Note: the PDK is modified. The flow below ran on IHP SG13G2 with a modified .lib file, in which the cells' delays, pin capacitances and power were randomly rescaled. The results are therefore not those of the original IHP SG13G2. The other PDK files (.lef, .gds, wire RC) are unchanged.

[src/rtl/instruction_fetch_pkg.sv]
// Shared IF-stage definitions: end-of-program marker, run modes, FSM states.
// Imported by the fetch stage and the IF/ID latch.
package instruction_fetch_pkg;

  localparam logic [31:0] INSTR_EOF = 32'h69656F66;

  localparam logic [1:0] CONT_MOD = 2'b01;
  localparam logic [1:0] STEP_MOD = 2'b11;

  typedef enum logic [1:0] {
    ST_LOAD  = 2'd0,
    ST_READY = 2'd1,
    ST_RUN   = 2'd2,
    ST_HALT  = 2'd3
  } if_state_t;

endpackage

[src/rtl/instruction_memory.sv]
// Instruction RAM: synchronous write port, asynchronous read port.
// Ports: i_clk, i_we/i_waddr/i_wdata (write), i_raddr/o_rdata (read).
module instruction_memory #(
  parameter int NB_DATA = 32,
  parameter int NB_ADDR = 6,
  parameter int DEPTH   = 2**NB_ADDR
) (
  input  logic               i_clk,
  input  logic               i_we,
  input  logic [NB_ADDR-1:0] i_waddr,
  input  logic [NB_DATA-1:0] i_wdata,
  input  logic [NB_ADDR-1:0] i_raddr,
  output logic [NB_DATA-1:0] o_rdata
);

  logic [NB_DATA-1:0] r_mem [DEPTH];

  always_ff @(posedge i_clk) begin
    if (i_we) r_mem[i_waddr] <= i_wdata;
  end

  assign o_rdata = r_mem[i_raddr];

endmodule

[src/rtl/instruction_fetch.sv]
// IF stage: PC, byte-wise program loader and fetch FSM over instruction_memory.
// Ports: i_clk/i_reset, run control (i_pipeline_mode, i_run_clockcycle,
//   i_PC_write, i_PC_src, i_branch_target), loader (i_load_start,
//   i_load_valid, i_load_byte), outputs o_instruction, o_PC (PC+1),
//   o_load_done, o_load_error, o_halted, o_state.
module instruction_fetch
  import instruction_fetch_pkg::*;
#(
  parameter int NB_INSTRUCT = 32,
  parameter int NB_PC       = 6,
  parameter int MEM_DEPTH   = 2**NB_PC,
  parameter int NB_BYTE     = 8
) (
  input  logic                   i_clk,
  input  logic                   i_reset,
  input  logic [1:0]             i_pipeline_mode,
  input  logic                   i_run_clockcycle,
  input  logic                   i_PC_write,
  input  logic                   i_PC_src,
  input  logic [NB_PC-1:0]       i_branch_target,
  input  logic                   i_load_start,
  input  logic                   i_load_valid,
  input  logic [NB_BYTE-1:0]     i_load_byte,
  output logic [NB_INSTRUCT-1:0] o_instruction,
  output logic [NB_PC-1:0]       o_PC,
  output logic                   o_load_done,
  output logic                   o_load_error,
  output logic                   o_halted,
  output logic [1:0]             o_state
);

  localparam int NB_ASM = NB_INSTRUCT - NB_BYTE;
  localparam logic [NB_INSTRUCT-1:0] W_EOF =
    NB_INSTRUCT'(INSTR_EOF);
  localparam logic [NB_PC-1:0] LAST_ADDR =
    NB_PC'(MEM_DEPTH - 1);

  if_state_t               r_state;
  logic [NB_PC-1:0]        r_pc;
  logic [NB_PC-1:0]        r_wptr;
  logic [1:0]              r_bcnt;
  logic [NB_ASM-1:0]       r_asm;
  logic                    r_load_done;
  logic                    r_load_error;

  logic [NB_INSTRUCT-1:0]  w_word;
  logic [NB_INSTRUCT-1:0]  w_rdata;
  logic                    w_we;
  logic                    w_word_eof;
  logic                    w_fetch_eof;
  logic                    w_mode_ok;
  logic                    w_advance;

  // Bytes arrive MSB first, so each new byte enters at the LSB end.
  assign w_word = {r_asm, i_load_byte};
  assign w_word_eof = (w_word == W_EOF);

  assign w_we = (r_state == ST_LOAD) && i_load_valid
             && !i_load_start && (r_bcnt == 2'd3);

  assign w_mode_ok = (i_pipeline_mode == CONT_MOD)
                  || (i_pipeline_mode == STEP_MOD);

  assign w_advance = (r_state == ST_RUN)
    && ((i_pipeline_mode == CONT_MOD)
     || ((i_pipeline_mode == STEP_MOD) && i_run_clockcycle));

  assign w_fetch_eof = (w_rdata == W_EOF);

  instruction_memory #(
    .NB_DATA (NB_INSTRUCT),
    .NB_ADDR (NB_PC),
    .DEPTH   (MEM_DEPTH)
  ) u_mem (
    .i_clk   (i_clk),
    .i_we    (w_we),
    .i_waddr (r_wptr),
    .i_wdata (w_word),
    .i_raddr (r_pc),
    .o_rdata (w_rdata)
  );

  always_ff @(posedge i_clk or posedge i_reset) begin
    if (i_reset) begin
      r_state      <= ST_LOAD;
      r_pc         <= '0;
      r_wptr       <= '0;
      r_bcnt       <= '0;
      r_asm        <= '0;
      r_load_done  <= 1'b0;
      r_load_error <= 1'b0;
    end else begin
      unique case (r_state)
        ST_LOAD: begin
          if (i_load_start) begin
            r_wptr       <= '0;
            r_bcnt       <= '0;
            r_asm        <= '0;
            r_load_done  <= 1'b0;
            r_load_error <= 1'b0;
          end else if (i_load_valid) begin
            r_asm  <= w_word[NB_ASM-1:0];
            r_bcnt <= r_bcnt + 2'd1;
            if (r_bcnt == 2'd3) begin
              // Pointer saturates at the last slot.
              if (r_wptr != LAST_ADDR)
                r_wptr <= r_wptr + 1'b1;
              if (w_word_eof) begin
                r_load_done <= 1'b1;
                r_state     <= ST_READY;
              end else if (r_wptr == LAST_ADDR) begin
                r_load_error <= 1'b1;
                r_state      <= ST_READY;
              end
            end
          end
        end
        ST_READY: begin
          if (w_mode_ok) r_state <= ST_RUN;
        end
        ST_RUN: begin
          // Redirect beats eof: a wrong-path eof must not halt.
          if (w_advance && i_PC_write) begin
            if (i_PC_src)
              r_pc <= i_branch_target;
            else if (w_fetch_eof)
              r_state <= ST_HALT;
            else
              r_pc <= r_pc + 1'b1;
          end
        end
        ST_HALT: begin
          if (i_load_start) begin
            r_state      <= ST_LOAD;
            r_pc         <= '0;
            r_wptr       <= '0;
            r_bcnt       <= '0;
            r_asm        <= '0;
            r_load_done  <= 1'b0;
            r_load_error <= 1'b0;
          end
        end
        default: r_state <= ST_LOAD;
      endcase
    end
  end

  assign o_instruction = ((r_state == ST_RUN) || (r_state == ST_HALT))
                       ? w_rdata : '0;
  assign o_PC         = r_pc + 1'b1;
  assign o_load_done  = r_load_done;
  assign o_load_error = r_load_error;
  assign o_halted     = (r_state == ST_HALT);
  assign o_state      = r_state;

endmodule

[config.mk]
export PLATFORM = ihp-sg13g2
export DESIGN_NAME = instruction_fetch
export DESIGN_NICKNAME = d
export VERILOG_FILES = /design/src/rtl/instruction_fetch_pkg.sv /design/src/rtl/instruction_memory.sv /design/src/rtl/instruction_fetch.sv
export SDC_FILE = /design/constraint.sdc
export NUM_CORES = 2
export LEC_CHECK = 0
export BUFFER_PORTS_ARGS = -buffer_cell sg13g2_buf_2
export CAP_MARGIN = 10
export CELL_PAD_IN_SITES_DETAIL_PLACEMENT = 1
export CELL_PAD_IN_SITES_GLOBAL_PLACEMENT = 2
export CORE_AREA = 30 30 700 703
export DETAILED_ROUTE_END_ITERATION = 8
export DIE_AREA = 0 0 730 733
export LIB_FILES = /design/modified/sg13g2_stdcell_typ_1p20V_25C.lib
export MAX_ROUTING_LAYER = Metal4
export PLACE_DENSITY_LB_ADDON = 0.1
export SLEW_MARGIN = 25
export SYNTH_ARGS = -nofsm -noshare
export SYNTH_HDL_FRONTEND = slang
export SYNTH_SLANG_ARGS = --single-unit
[constraint.sdc]
create_clock -name i_clk -period 1.5 [get_ports i_clk]
set_input_delay 0.075 -clock i_clk [delete_from_list [all_inputs] [get_ports i_clk]]
set_output_delay 0.075 -clock i_clk [all_outputs]
set_load 0.01 [all_outputs]
[ihp-sg13g2_excerpts/config.mk]
# From ihp-sg13g2/config.mk (excerpt)
# A value set with ?= is a default, which the design's own settings replace.
export DONT_USE_CELLS += \
sg13g2_lgcp_1 \
sg13g2_sighold \
sg13g2_slgcp_1 \
sg13g2_dfrbp_2
export MIN_ROUTING_LAYER    ?= Metal2
export MAX_ROUTING_LAYER    ?= Metal5
[ihp-sg13g2_excerpts/tech.lef]
# From ihp-sg13g2/lef/sg13g2_tech.lef (excerpt)
LAYER Metal1
  TYPE ROUTING ;
  DIRECTION HORIZONTAL ;
  PITCH 0.42 ;
  WIDTH 0.16 ;
END Metal1
LAYER Metal2
  TYPE ROUTING ;
  DIRECTION VERTICAL ;
  PITCH 0.48 ;
  WIDTH 0.20 ;
END Metal2
LAYER Metal3
  TYPE ROUTING ;
  DIRECTION HORIZONTAL ;
  PITCH 0.42 ;
  WIDTH 0.20 ;
END Metal3
LAYER Metal4
  TYPE ROUTING ;
  DIRECTION VERTICAL ;
  PITCH 0.48 ;
  WIDTH 0.20 ;
END Metal4
LAYER Metal5
  TYPE ROUTING ;
  DIRECTION HORIZONTAL ;
  PITCH 0.42 ;
  WIDTH 0.20 ;
END Metal5
# From ihp-sg13g2/lef/sg13g2_stdcell.lef (excerpt)
SITE CoreSite
  CLASS CORE ;
  SIZE 0.48 BY 3.78 ;
END CoreSite
[ihp-sg13g2_excerpts/setRC.tcl]
# From ihp-sg13g2/setRC.tcl (excerpt)
# kohm/um and pF/um, for estimates until the routed wires are extracted.
set_layer_rc -layer Metal2 -resistance 2.53519E-03 -capacitance 1.69121E-04
set_layer_rc -layer Metal3 -resistance 1.54329E-03 -capacitance 1.82832E-04
set_layer_rc -layer Metal4 -resistance 6.31424E-04 -capacitance 1.66454E-04
set_layer_rc -layer Metal5 -resistance 6.84051E-04 -capacitance 8.57431E-05
set_wire_rc -signal -resistance 2.07259E-03 -capacitance 1.73072E-04
set_wire_rc -clock -resistance 2.48603E-03 -capacitance 1.44812E-04
[ihp-sg13g2_excerpts/modified/cells.lib]
/* Modified .lib (not the original IHP SG13G2 values) */
/* Excerpt of the modified library that the flow read. Cells: for some kinds of gate, the type with
   the most instances after synthesis. Some cells of the worst setup path after synthesis are
   included. Delay tables are given for some arcs of that path, cut to the rows and columns near its
   slews and loads. Further tables are examples, with their first few index points only. Everything
   else is left out. */
/* /design/modified/sg13g2_stdcell_typ_1p20V_25C.lib (modified) */
library (sg13g2_stdcell_typ_1p20V_25C) {
  delay_model : table_lookup;
  capacitive_load_unit (1,pf);
  leakage_power_unit : "1pW";
  time_unit : "1ns";
  voltage_unit : "1V";
  input_threshold_pct_fall : 50;
  input_threshold_pct_rise : 50;
  nom_voltage : 1.2;
  output_threshold_pct_fall : 50;
  output_threshold_pct_rise : 50;
  slew_lower_threshold_pct_fall : 20;
  slew_lower_threshold_pct_rise : 20;
  slew_upper_threshold_pct_fall : 80;
  slew_upper_threshold_pct_rise : 80;
  power_lut_template (POWER_7x7ds1) {
    variable_1 : input_transition_time;
    variable_2 : total_output_net_capacitance;
  }
  lu_table_template (TIMING_DELAY_7x7ds1) {
    variable_1 : input_net_transition;
    variable_2 : total_output_net_capacitance;
  }
  power_lut_template (passive_POWER_7x1ds1) {
    variable_1 : input_transition_time;
  }
  cell (sg13g2_a21oi_1) {
    area : 9.072;
    pin (Y) {
      direction : "output";
      function : "!((A1*A2)+B1)";
      timing () {
        related_pin : "A2";
        timing_sense : negative_unate;
        timing_type : combinational;
        cell_rise (TIMING_DELAY_7x7ds1) {
          index_1 ("0.0186, 0.0966, 0.174");
          index_2 ("0.001, 0.0234, 0.039");
          values ( \
            "0.0417586, 0.141703, 0.210366", \
            "0.0631746, 0.166924, 0.235695", \
            "0.0761034, 0.188082, 0.257515" \
          );
        }
      }
    }
    pin (A1) {
      direction : "input";
      capacitance : 0.00247141;
      rise_capacitance : 0.00244845;
      fall_capacitance : 0.00249437;
    }
    pin (A2) {
      direction : "input";
      capacitance : 0.00250058;
      rise_capacitance : 0.00253857;
      fall_capacitance : 0.00246259;
    }
    pin (B1) {
      direction : "input";
      capacitance : 0.0023602;
      rise_capacitance : 0.00241802;
      fall_capacitance : 0.00230239;
    }
  }
  cell (sg13g2_a22oi_1) {
    area : 10.8486;
    cell_leakage_power : 66.6552;
    pin (Y) {
      direction : "output";
      function : "!((A1*A2)+(B1*B2))";
    }
    pin (A1) {
      direction : "input";
      capacitance : 0.00254496;
      rise_capacitance : 0.00252607;
      fall_capacitance : 0.00256385;
    }
    pin (A2) {
      direction : "input";
      capacitance : 0.00253847;
      rise_capacitance : 0.00258059;
      fall_capacitance : 0.00249635;
    }
    pin (B1) {
      direction : "input";
      capacitance : 0.00249105;
      rise_capacitance : 0.00260354;
      fall_capacitance : 0.00237857;
    }
    pin (B2) {
      direction : "input";
      capacitance : 0.00247262;
      rise_capacitance : 0.00252461;
      fall_capacitance : 0.00242064;
    }
  }
  cell (sg13g2_and2_1) {
    area : 9.072;
    cell_leakage_power : 93.5748;
    pin (X) {
      direction : "output";
      function : "(A*B)";
    }
    pin (A) {
      direction : "input";
      capacitance : 0.00190692;
      rise_capacitance : 0.00190828;
      fall_capacitance : 0.00190556;
    }
    pin (B) {
      direction : "input";
      capacitance : 0.00190209;
      rise_capacitance : 0.00194212;
      fall_capacitance : 0.00186206;
    }
  }
  cell (sg13g2_and4_1) {
    area : 14.5152;
    pin (X) {
      direction : "output";
      function : "(A*B*C*D)";
      timing () {
        related_pin : "A";
        timing_sense : positive_unate;
        timing_type : combinational;
        cell_rise (TIMING_DELAY_7x7ds1) {
          index_1 ("0.0186, 0.0966, 0.174");
          index_2 ("0.001, 0.0234, 0.039");
          values ( \
            "0.0955777, 0.165186, 0.203463", \
            "0.120842, 0.191027, 0.229236", \
            "0.141477, 0.212432, 0.250895" \
          );
        }
      }
    }
    pin (A) {
      direction : "input";
      capacitance : 0.00177733;
      rise_capacitance : 0.0017673;
      fall_capacitance : 0.00178736;
    }
    pin (B) {
      direction : "input";
      capacitance : 0.00187184;
      rise_capacitance : 0.0018977;
      fall_capacitance : 0.00184598;
    }
    pin (C) {
      direction : "input";
      capacitance : 0.00186839;
      rise_capacitance : 0.00190123;
      fall_capacitance : 0.00183556;
    }
    pin (D) {
      direction : "input";
      capacitance : 0.00187436;
      rise_capacitance : 0.00191428;
      fall_capacitance : 0.00183444;
    }
  }
  cell (sg13g2_buf_1) {
    area : 7.2576;
    cell_leakage_power : 49.6426;
    pin (X) {
      direction : "output";
      function : "A";
      internal_power () {
        related_pin : "A";
        rise_power (POWER_7x7ds1) {
          index_1 ("0.0186, 0.0966");
          index_2 ("0.001, 0.0234, 0.039");
          values ( \
            "0.00354294, 0.00379714, 0.00379061", \
            "0.00337469, 0.00358305, 0.00363066" \
          );
        }
      }
    }
    pin (A) {
      direction : "input";
      capacitance : 0.00178808;
      rise_capacitance : 0.00181126;
      fall_capacitance : 0.0017649;
    }
  }
  cell (sg13g2_buf_16) {
    area : 45.36;
    pin (X) {
      direction : "output";
      function : "A";
      timing () {
        related_pin : "A";
        timing_sense : positive_unate;
        timing_type : combinational;
        cell_rise (TIMING_DELAY_7x7ds1) {
          index_1 ("0.0186, 0.0966");
          index_2 ("0.001, 0.3744, 0.624");
          values ( \
            "0.0347012, 0.080564, 0.107882", \
            "0.0580382, 0.104641, 0.131901" \
          );
        }
      }
    }
    pin (A) {
      direction : "input";
      capacitance : 0.0134694;
      rise_capacitance : 0.0136953;
      fall_capacitance : 0.0132436;
    }
  }
  cell (sg13g2_dfrbpq_1) {
    area : 48.9888;
    cell_leakage_power : 316.52;
    pin (Q) {
      direction : "output";
      function : "IQ";
      timing () {
        related_pin : "CLK";
        timing_sense : non_unate;
        timing_type : rising_edge;
        cell_rise (TIMING_DELAY_7x7ds1) {
          index_1 ("0.0186, 0.0966");
          index_2 ("0.001, 0.0234, 0.039");
          values ( \
            "0.0844085, 0.11964, 0.143031", \
            "0.104697, 0.140239, 0.163692" \
          );
        }
      }
    }
    pin (CLK) {
      direction : "input";
      capacitance : 0.00221574;
      rise_capacitance : 0.00237548;
      fall_capacitance : 0.00202938;
      internal_power () {
        rise_power (passive_POWER_7x1ds1) {
          index_1 ("0.0186, 0.0966");
          values ( \
            "0.00883744, 0.0085284" \
          );
        }
      }
    }
    pin (D) {
      direction : "input";
      capacitance : 0.0011357;
      rise_capacitance : 0.00112762;
      fall_capacitance : 0.00114378;
    }
    pin (RESET_B) {
      direction : "input";
      capacitance : 0.00406933;
      rise_capacitance : 0.00407727;
      fall_capacitance : 0.0040627;
    }
    ff (IQ,IQN) {
      clear : "RESET_B'";
      clocked_on : "CLK";
      next_state : "D";
    }
  }
  cell (sg13g2_inv_1) {
    area : 5.4432;
    cell_leakage_power : 23.3112;
    pin (Y) {
      direction : "output";
      function : "!(A)";
      timing () {
        related_pin : "A";
        timing_sense : negative_unate;
        timing_type : combinational;
        cell_rise (TIMING_DELAY_7x7ds1) {
          index_1 ("0.0186, 0.0966, 0.174");
          index_2 ("0.001, 0.0234");
          values ( \
            "0.0119275, 0.0492402", \
            "0.0231034, 0.0738798", \
            "0.0286864, 0.0933974" \
          );
        }
      }
    }
    pin (A) {
      direction : "input";
      capacitance : 0.00324022;
      rise_capacitance : 0.0032987;
      fall_capacitance : 0.00318175;
    }
  }
  cell (sg13g2_mux2_1) {
    area : 18.144;
    cell_leakage_power : 128.096;
    pin (X) {
      direction : "output";
      function : "(!S*A0)+(S*A1)";
      timing () {
        related_pin : "A1";
        timing_sense : positive_unate;
        timing_type : combinational;
        cell_fall (TIMING_DELAY_7x7ds1) {
          index_1 ("0.0186, 0.0966");
          index_2 ("0.001, 0.0234");
          values ( \
            "0.0562562, 0.0996254", \
            "0.0746315, 0.118573" \
          );
        }
      }
      internal_power () {
        related_pin : "S";
        rise_power (POWER_7x7ds1) {
          index_1 ("0.0186, 0.0966, 0.174");
          index_2 ("0.001, 0.0234, 0.039");
          values ( \
            "0.0102568, 0.0106868, 0.0107179", \
            "0.0101535, 0.0105618, 0.0106278", \
            "0.0101183, 0.0104465, 0.0105162" \
          );
        }
      }
    }
    pin (A0) {
      direction : "input";
      capacitance : 0.00264152;
      rise_capacitance : 0.00268186;
      fall_capacitance : 0.00260118;
    }
    pin (A1) {
      direction : "input";
      capacitance : 0.00274038;
      rise_capacitance : 0.00278056;
      fall_capacitance : 0.0027002;
    }
    pin (S) {
      direction : "input";
      capacitance : 0.00479779;
      rise_capacitance : 0.00484176;
      fall_capacitance : 0.00475383;
    }
  }
  cell (sg13g2_nand2_1) {
    area : 7.2576;
    cell_leakage_power : 39.8103;
    pin (Y) {
      direction : "output";
      function : "!(A*B)";
    }
    pin (A) {
      direction : "input";
      capacitance : 0.00225103;
      rise_capacitance : 0.00228356;
      fall_capacitance : 0.00221849;
    }
    pin (B) {
      direction : "input";
      capacitance : 0.00232293;
      rise_capacitance : 0.0024149;
      fall_capacitance : 0.00223096;
    }
  }
  cell (sg13g2_nand4_1) {
    area : 10.8864;
    pin (Y) {
      direction : "output";
      function : "!(A*B*C*D)";
      timing () {
        related_pin : "D";
        timing_sense : negative_unate;
        timing_type : combinational;
        cell_fall (TIMING_DELAY_7x7ds1) {
          index_1 ("0.0186, 0.0966, 0.174");
          index_2 ("0.001, 0.0234");
          values ( \
            "0.066365, 0.208712", \
            "0.0870352, 0.231988", \
            "0.1012, 0.250749" \
          );
        }
      }
    }
    pin (A) {
      direction : "input";
      capacitance : 0.0022394;
      rise_capacitance : 0.00226393;
      fall_capacitance : 0.00221487;
    }
    pin (B) {
      direction : "input";
      capacitance : 0.00234807;
      rise_capacitance : 0.00242344;
      fall_capacitance : 0.00227268;
    }
    pin (C) {
      direction : "input";
      capacitance : 0.00236267;
      rise_capacitance : 0.00244797;
      fall_capacitance : 0.00227738;
    }
    pin (D) {
      direction : "input";
      capacitance : 0.00233949;
      rise_capacitance : 0.00243459;
      fall_capacitance : 0.00224439;
    }
  }
  cell (sg13g2_nor2_1) {
    area : 7.2576;
    cell_leakage_power : 35.6571;
    pin (Y) {
      direction : "output";
      function : "!(A+B)";
      timing () {
        related_pin : "A";
        timing_sense : negative_unate;
        timing_type : combinational;
        cell_rise (TIMING_DELAY_7x7ds1) {
          index_1 ("0.0186, 0.0966");
          index_2 ("0.001, 0.0234");
          values ( \
            "0.0234908, 0.0968335", \
            "0.0367419, 0.114262" \
          );
        }
      }
    }
    pin (A) {
      direction : "input";
      capacitance : 0.00340556;
      rise_capacitance : 0.00337364;
      fall_capacitance : 0.00343748;
    }
    pin (B) {
      direction : "input";
      capacitance : 0.00326935;
      rise_capacitance : 0.0033519;
      fall_capacitance : 0.00318678;
    }
  }
  cell (sg13g2_o21ai_1) {
    area : 9.072;
    cell_leakage_power : 58.2544;
    pin (Y) {
      direction : "output";
      function : "!((A1+A2)*B1)";
      timing () {
        related_pin : "A2";
        timing_sense : negative_unate;
        timing_type : combinational;
        cell_rise (TIMING_DELAY_7x7ds1) {
          index_1 ("0.0186, 0.0966, 0.174");
          index_2 ("0.001, 0.0234, 0.039");
          values ( \
            "0.0520506, 0.192564, 0.288125", \
            "0.0782287, 0.224273, 0.320147", \
            "0.0966024, 0.255248, 0.351512" \
          );
        }
      }
    }
    pin (A1) {
      direction : "input";
      capacitance : 0.00296696;
      rise_capacitance : 0.00304848;
      fall_capacitance : 0.00288545;
    }
    pin (A2) {
      direction : "input";
      capacitance : 0.00293973;
      rise_capacitance : 0.00310424;
      fall_capacitance : 0.00277522;
    }
    pin (B1) {
      direction : "input";
      capacitance : 0.00282447;
      rise_capacitance : 0.00290367;
      fall_capacitance : 0.00274528;
    }
  }
  cell (sg13g2_or2_1) {
    area : 9.072;
    cell_leakage_power : 76.9797;
    pin (X) {
      direction : "output";
      function : "(A+B)";
    }
    pin (A) {
      direction : "input";
      capacitance : 0.00202437;
      rise_capacitance : 0.00201663;
      fall_capacitance : 0.00203212;
    }
    pin (B) {
      direction : "input";
      capacitance : 0.00188364;
      rise_capacitance : 0.00192615;
      fall_capacitance : 0.00184112;
    }
  }
  cell (sg13g2_or4_1) {
    area : 14.5152;
    pin (X) {
      direction : "output";
      function : "(A+B+C+D)";
      timing () {
        related_pin : "A";
        timing_sense : positive_unate;
        timing_type : combinational;
        cell_fall (TIMING_DELAY_7x7ds1) {
          index_1 ("0.0186, 0.0966, 0.174");
          index_2 ("0.001, 0.0234");
          values ( \
            "0.130427, 0.191304", \
            "0.148757, 0.209619", \
            "0.161979, 0.22328" \
          );
        }
      }
    }
    pin (A) {
      direction : "input";
      capacitance : 0.00212204;
      rise_capacitance : 0.00213284;
      fall_capacitance : 0.00211124;
    }
    pin (B) {
      direction : "input";
      capacitance : 0.00204766;
      rise_capacitance : 0.00207645;
      fall_capacitance : 0.00201889;
    }
    pin (C) {
      direction : "input";
      capacitance : 0.0020208;
      rise_capacitance : 0.0020626;
      fall_capacitance : 0.001979;
    }
    pin (D) {
      direction : "input";
      capacitance : 0.00195348;
      rise_capacitance : 0.00203899;
      fall_capacitance : 0.00186797;
    }
  }
  cell (sg13g2_tiehi) {
    area : 7.2576;
    cell_leakage_power : 32.517;
    pin (L_HI) {
      direction : "output";
      function : "1";
    }
  }
  cell (sg13g2_xnor2_1) {
    area : 14.5152;
    cell_leakage_power : 72.0638;
    pin (Y) {
      direction : "output";
      function : "!(A^B)";
      timing () {
        related_pin : "A";
        timing_sense : non_unate;
        timing_type : combinational;
        cell_rise (TIMING_DELAY_7x7ds1) {
          index_1 ("0.0186, 0.0966");
          index_2 ("0.001, 0.0234");
          values ( \
            "0.0310058, 0.106257", \
            "0.0467045, 0.124592" \
          );
        }
      }
    }
    pin (A) {
      direction : "input";
      capacitance : 0.00483474;
      rise_capacitance : 0.00486328;
      fall_capacitance : 0.0048062;
    }
    pin (B) {
      direction : "input";
      capacitance : 0.00437595;
      rise_capacitance : 0.00439426;
      fall_capacitance : 0.00435763;
    }
  }
}
Results with the modified .lib:
Cells and area after synthesis, for the excerpt's cell types
instances and area
  library cell      number  total area (um2)
  dfrbpq_1          2090    102386.6
  mux2_1            2066    37485.5
  buf_1             364     2641.8
  o21ai_1           274     2485.7
  nand2_1           241     1749.1
  nor2_1            190     1378.9
  a22oi_1           98      1063.2
  a21oi_1           69      626.0
  inv_1             49      266.7
  and2_1            42      381.0
  nand4_1           28      304.8
  buf_16            13      589.7
  or2_1             10      90.7
  or4_1             9       130.6
  and4_1            5       72.6
  xnor2_1           5       72.6
  tiehi             1       7.3
  other types (20)  1257    27074.5
  total             6811    178807.2

Worst setup path after synthesis, arc by arc
Ideal clock, no wire load.

launch
  path kind = register to register
  clock arrival at the launching flip-flop = 0.0000 ns

arc by arc
  library cell  pins      edge in and out  input slew (ns)  fanout  output load (pF)  arc delay (ns)
  dfrbpq_1      CLK -> Q  rise -> rise     0.0000           1       0.0069            0.0888
  buf_8         A -> X    rise -> rise     0.0214           6       0.0481            0.0469
  buf_16        A -> X    rise -> rise     0.0231           8       0.0400            0.0408
  buf_8         A -> X    rise -> rise     0.0149           8       0.0693            0.0501
  buf_8         A -> X    rise -> rise     0.0293           9       0.0772            0.0564
  mux4_1        S0 -> X   rise -> fall     0.0320           1       0.0026            0.1203
  mux4_1        A1 -> X   fall -> fall     0.0216           1       0.0027            0.0980
  mux2_1        A1 -> X   fall -> fall     0.0218           2       0.0047            0.0642
  a21oi_1       A2 -> Y   fall -> rise     0.0233           2       0.0051            0.0615
  and4_1        A -> X    rise -> rise     0.0555           1       0.0024            0.1120
  nand4_1       D -> Y    rise -> fall     0.0311           1       0.0021            0.0768
  or4_1         A -> X    fall -> fall     0.0544           2       0.0050            0.1497
  o21ai_1       A2 -> Y   fall -> rise     0.0340           1       0.0069            0.0944
  buf_8         A -> X    rise -> rise     0.0938           6       0.0248            0.0631
  mux2_1        S -> X    rise -> fall     0.0181           1       0.0011            0.0805

end of the path
  data arrival time = 1.2035 ns
  required time = 1.4368 ns
  path slack = 0.2333 ns

Results with the modified .lib:
==> results.md <==
* Yosys cell types at 37
* Post-synth top area cell: dfrbpq_1
* Largest net degree at the start of global routing at 9
* Startpoint Class: flip-flop
* RSZ-0062 raised after global routing: true
* Final #Nets at 10300
* Outcome: finished with violations
* Non-filler cells, final at around 10000
* Yosys reg bits at 2090
* CP required at 1.68 ns
* Slew Limit Fails at 0
* Setup CP Type: flip-flop to flip-flop
* Top cell type's share of synthesized area at 0.573
* Core area at ~0.45 mm2
* Max VDD drop at between 0.01 and 0.015 V
* Worst min path class: flip-flop to flip-flop
* R2r setup slk at -0.39 ns
* Grt ovf at 0
* Initial Util at 0.399
* Total number of vias at ~64000
* Final TNS setup at -5.32 ns
* Place WS at -0.626 ns
* Final core area utilization at 0.497
* Clock latency at the later pin of the worst-skew pair at 0.25 ns
* Failing checks: max-fanout violations, negative setup slack
* Syn avg cell area at 26.3 um2
* Worst path arrival time at between 2 and 2.5 ns
* Port Buf Inserts at 65
* Synth Flop Type: dfrbpq_1
* Max-slew headroom at 0.797
* Post-DP Area at approximately 0.20 mm2
* Crit. End Element: flip-flop
* Worst-margin pin slew at 0.509 ns
* Power, Total at 145 mW
* Crit-path max FO at 8
* Design area at between 0.2 and 0.25 mm2
* Total of max-cap violations at 0
* Layout area overhead at 24.4%
* Commonest cells in the netlist: 2090 x dfrbpq_1, 2066 x mux2_1, 457 x mux4_1
* Max frequency at about 530 MHz
* CP Capture Point: r_pc[4]
* WL/cell at slightly below 50 um
* Initial detailed-routing violation count at 3270
* R2r startpoint: r_pc[2]
* All-layer global routing usage at 0.162
* Initial antenna violation count at 8
* Die H at about 730 um
* Fillers at around 27000
* Drt first pass iters at 5
* Synthesized instance count at 6811
* H-tree depth at 6
* Worst r2r dst: r_pc[4]
* Num CTS Buffers at between 300 and 400
* Detailed Place HPWL at 393000 um
* Share of cells above drive strength 1 at 0.141
* Clk root buf: buf_16
* Sequential area share after synthesis at 0.573
* Worst hold slack at roughly 0.16 ns
* Post-route ant nets at 0
* Die ar. at around 0.54 mm2
* Setup violators final at 28
* Synthesized area at roughly 0.18 mm2
* Leak at ~8300 nW
* Min cycle time layout at 1.89 ns
* WL final at around 500000 um
* Reg2Reg Depth at 23
* Via/cell ratio at 6.20
* GP Congestion at 0.657
* Vias in the first global route at between 70000 and 80000
* Hold Vio Cnt, Final at 0
* Clock Skews at ~0.017 ns
* IO Pins at 66
* Row count at roughly 180
* Worst setup margin at -0.388 ns
* PD cells at ~650 mW/mm2
* DRC violations left at 0
* Yosys warns at 1
* CP startpoint: r_pc[2]
* Max-fanout violation count at 1
* Clock Path Buffers at 4
* CTS tree: done
* Final Cycle Share at 1.26
* Most common cell in the netlist: dfrbpq_1
* Tap cells at 0
* First-pass GRT wire length at 687000 um
* Num Clock Sinks at ~2100
* Placed cell count at roughly 9800
* Clk pin slew, worst setup/hold paths at roughly 0.01 ns
* Top post-synthesis cells by area: dfrbpq_1 57%, mux2_1 21%, mux4_1 9.7%
* Die W at between 700 and 800 um
where the power goes:
part	internal (mW)	switching, mW	total, mW
registers	61.1	0.475	61.6
logic	21.6	23.0	44.7
clock network	22.8	16.1	38.9
worst min-delay path by stage:
stage | startpoint | to | slack (ns) | cells past startpoint
after floorplan | i_pipeline_mode[0] | o_state[1] | 0.14 | 2
after global placement | u_mem.r_mem[3][4] | u_mem.r_mem[3][4] | 0.16 | 2
after detailed placement | u_mem.r_mem[4][4] | u_mem.r_mem[4][4] | 0.16 | 2
after CTS | i_branch_target[2] | r_pc[2] | 0.03 | 5
after global routing | i_branch_target[2] | r_pc[2] | 0.05 | 5
final | u_mem.r_mem[35][4] | u_mem.r_mem[35][4] | 0.16 | 2
logic make-up (layout without fill, tap and decap cells):
kind of cell,count (synthesis),in the layout,share of synthesized area
and+or+nand+nor,802,802,0.0377
buffers and inverters,883,2304,0.0537
AOI/OAI and AO/OA,507,507,0.0286
xor gates and xnor gates,5,5,0.000406
muxes,2523,2523,0.307
other,1,2058,0.0000406
DFF,2090,2090,0.573
sequential cells by signal, indices dropped and copies added, names as in the netlist:
| signal | flops |
|---|---|
| r_asm | 24 |
| o_load_done | 1 |
| u_mem.r_mem | 2048 |
| o_state | 2 |
| r_bcnt | 2 |
| o_load_error | 1 |
| r_wptr | 6 |
| r_pc | 6 |
cells in the final DEF, fill, tap and decap left out, drive strengths merged, types with 5 or more instances in the layout:
master	count
a21o	13
a21oi	70
a221oi	52
a22oi	98
and2	42
and4	5
antennanp	10
buf	2228
dfrbpq	2090
dlygate4sd3	22
inv	54
mux2	2066
mux4	457
nand2	241
nand2b	110
nand3	44
nand4	28
nor2	194
nor2b	36
nor3	43
nor4	27
o21ai	274
or2	10
or3	7
or4	9
tiehi	2048
xnor2	5
critical path, cell delays in order, from the launching register on:
cell,delay [ns]
dfrbpq_2,0.13
buf_8,0.06
buf_8,0.04
buf_16,0.04
buf_16,0.04
nand2b_1,0.05
buf_2,0.05
buf_8,0.05
inv_8,0.01
buf_8,0.04
buf_1,0.03
a22oi_1,0.21
a221oi_1,0.18
o21ai_1,0.07
buf_2,0.07
buf_1,0.04
buf_1,0.04
and4_1,0.12
nand3_1,0.06
buf_2,0.05
or4_1,0.15
o21ai_1,0.08
buf_2,0.08
mux2_1,0.09
repair_timing:
item	in CTS	in global routing
resized for setup	509	417
hold buffers	22	0
endpoints found under the setup margin	57	276
pin swaps	73	131
setup buffers	83	93
endpoints found under the hold margin	81	0
layout make-up:
class | instances | area [um2] | area share
Inverter | 54 | 368 | 0.00166
Multi-Input combinational cell | 3837 | 67500 | 0.303
Timing Repair Buffer | 1872 | 20200 | 0.0908
Tie cell | 2048 | 14900 | 0.0668
Clock buffer | 378 | 17100 | 0.0771
Sequential cell | 2090 | 102000 | 0.460
Antenna cell | 10 | 54.4 | 0.000245
layer usage:
metal	up-vias	wire [um]	track usage
Metal5	-	0	-
Metal4	0	11900	0.00360
Metal3	972	245000	0.209
Metal2	31100	247000	0.263
Metal1	31700	-	-
Note: power is estimated with default switching activity, not from simulation.
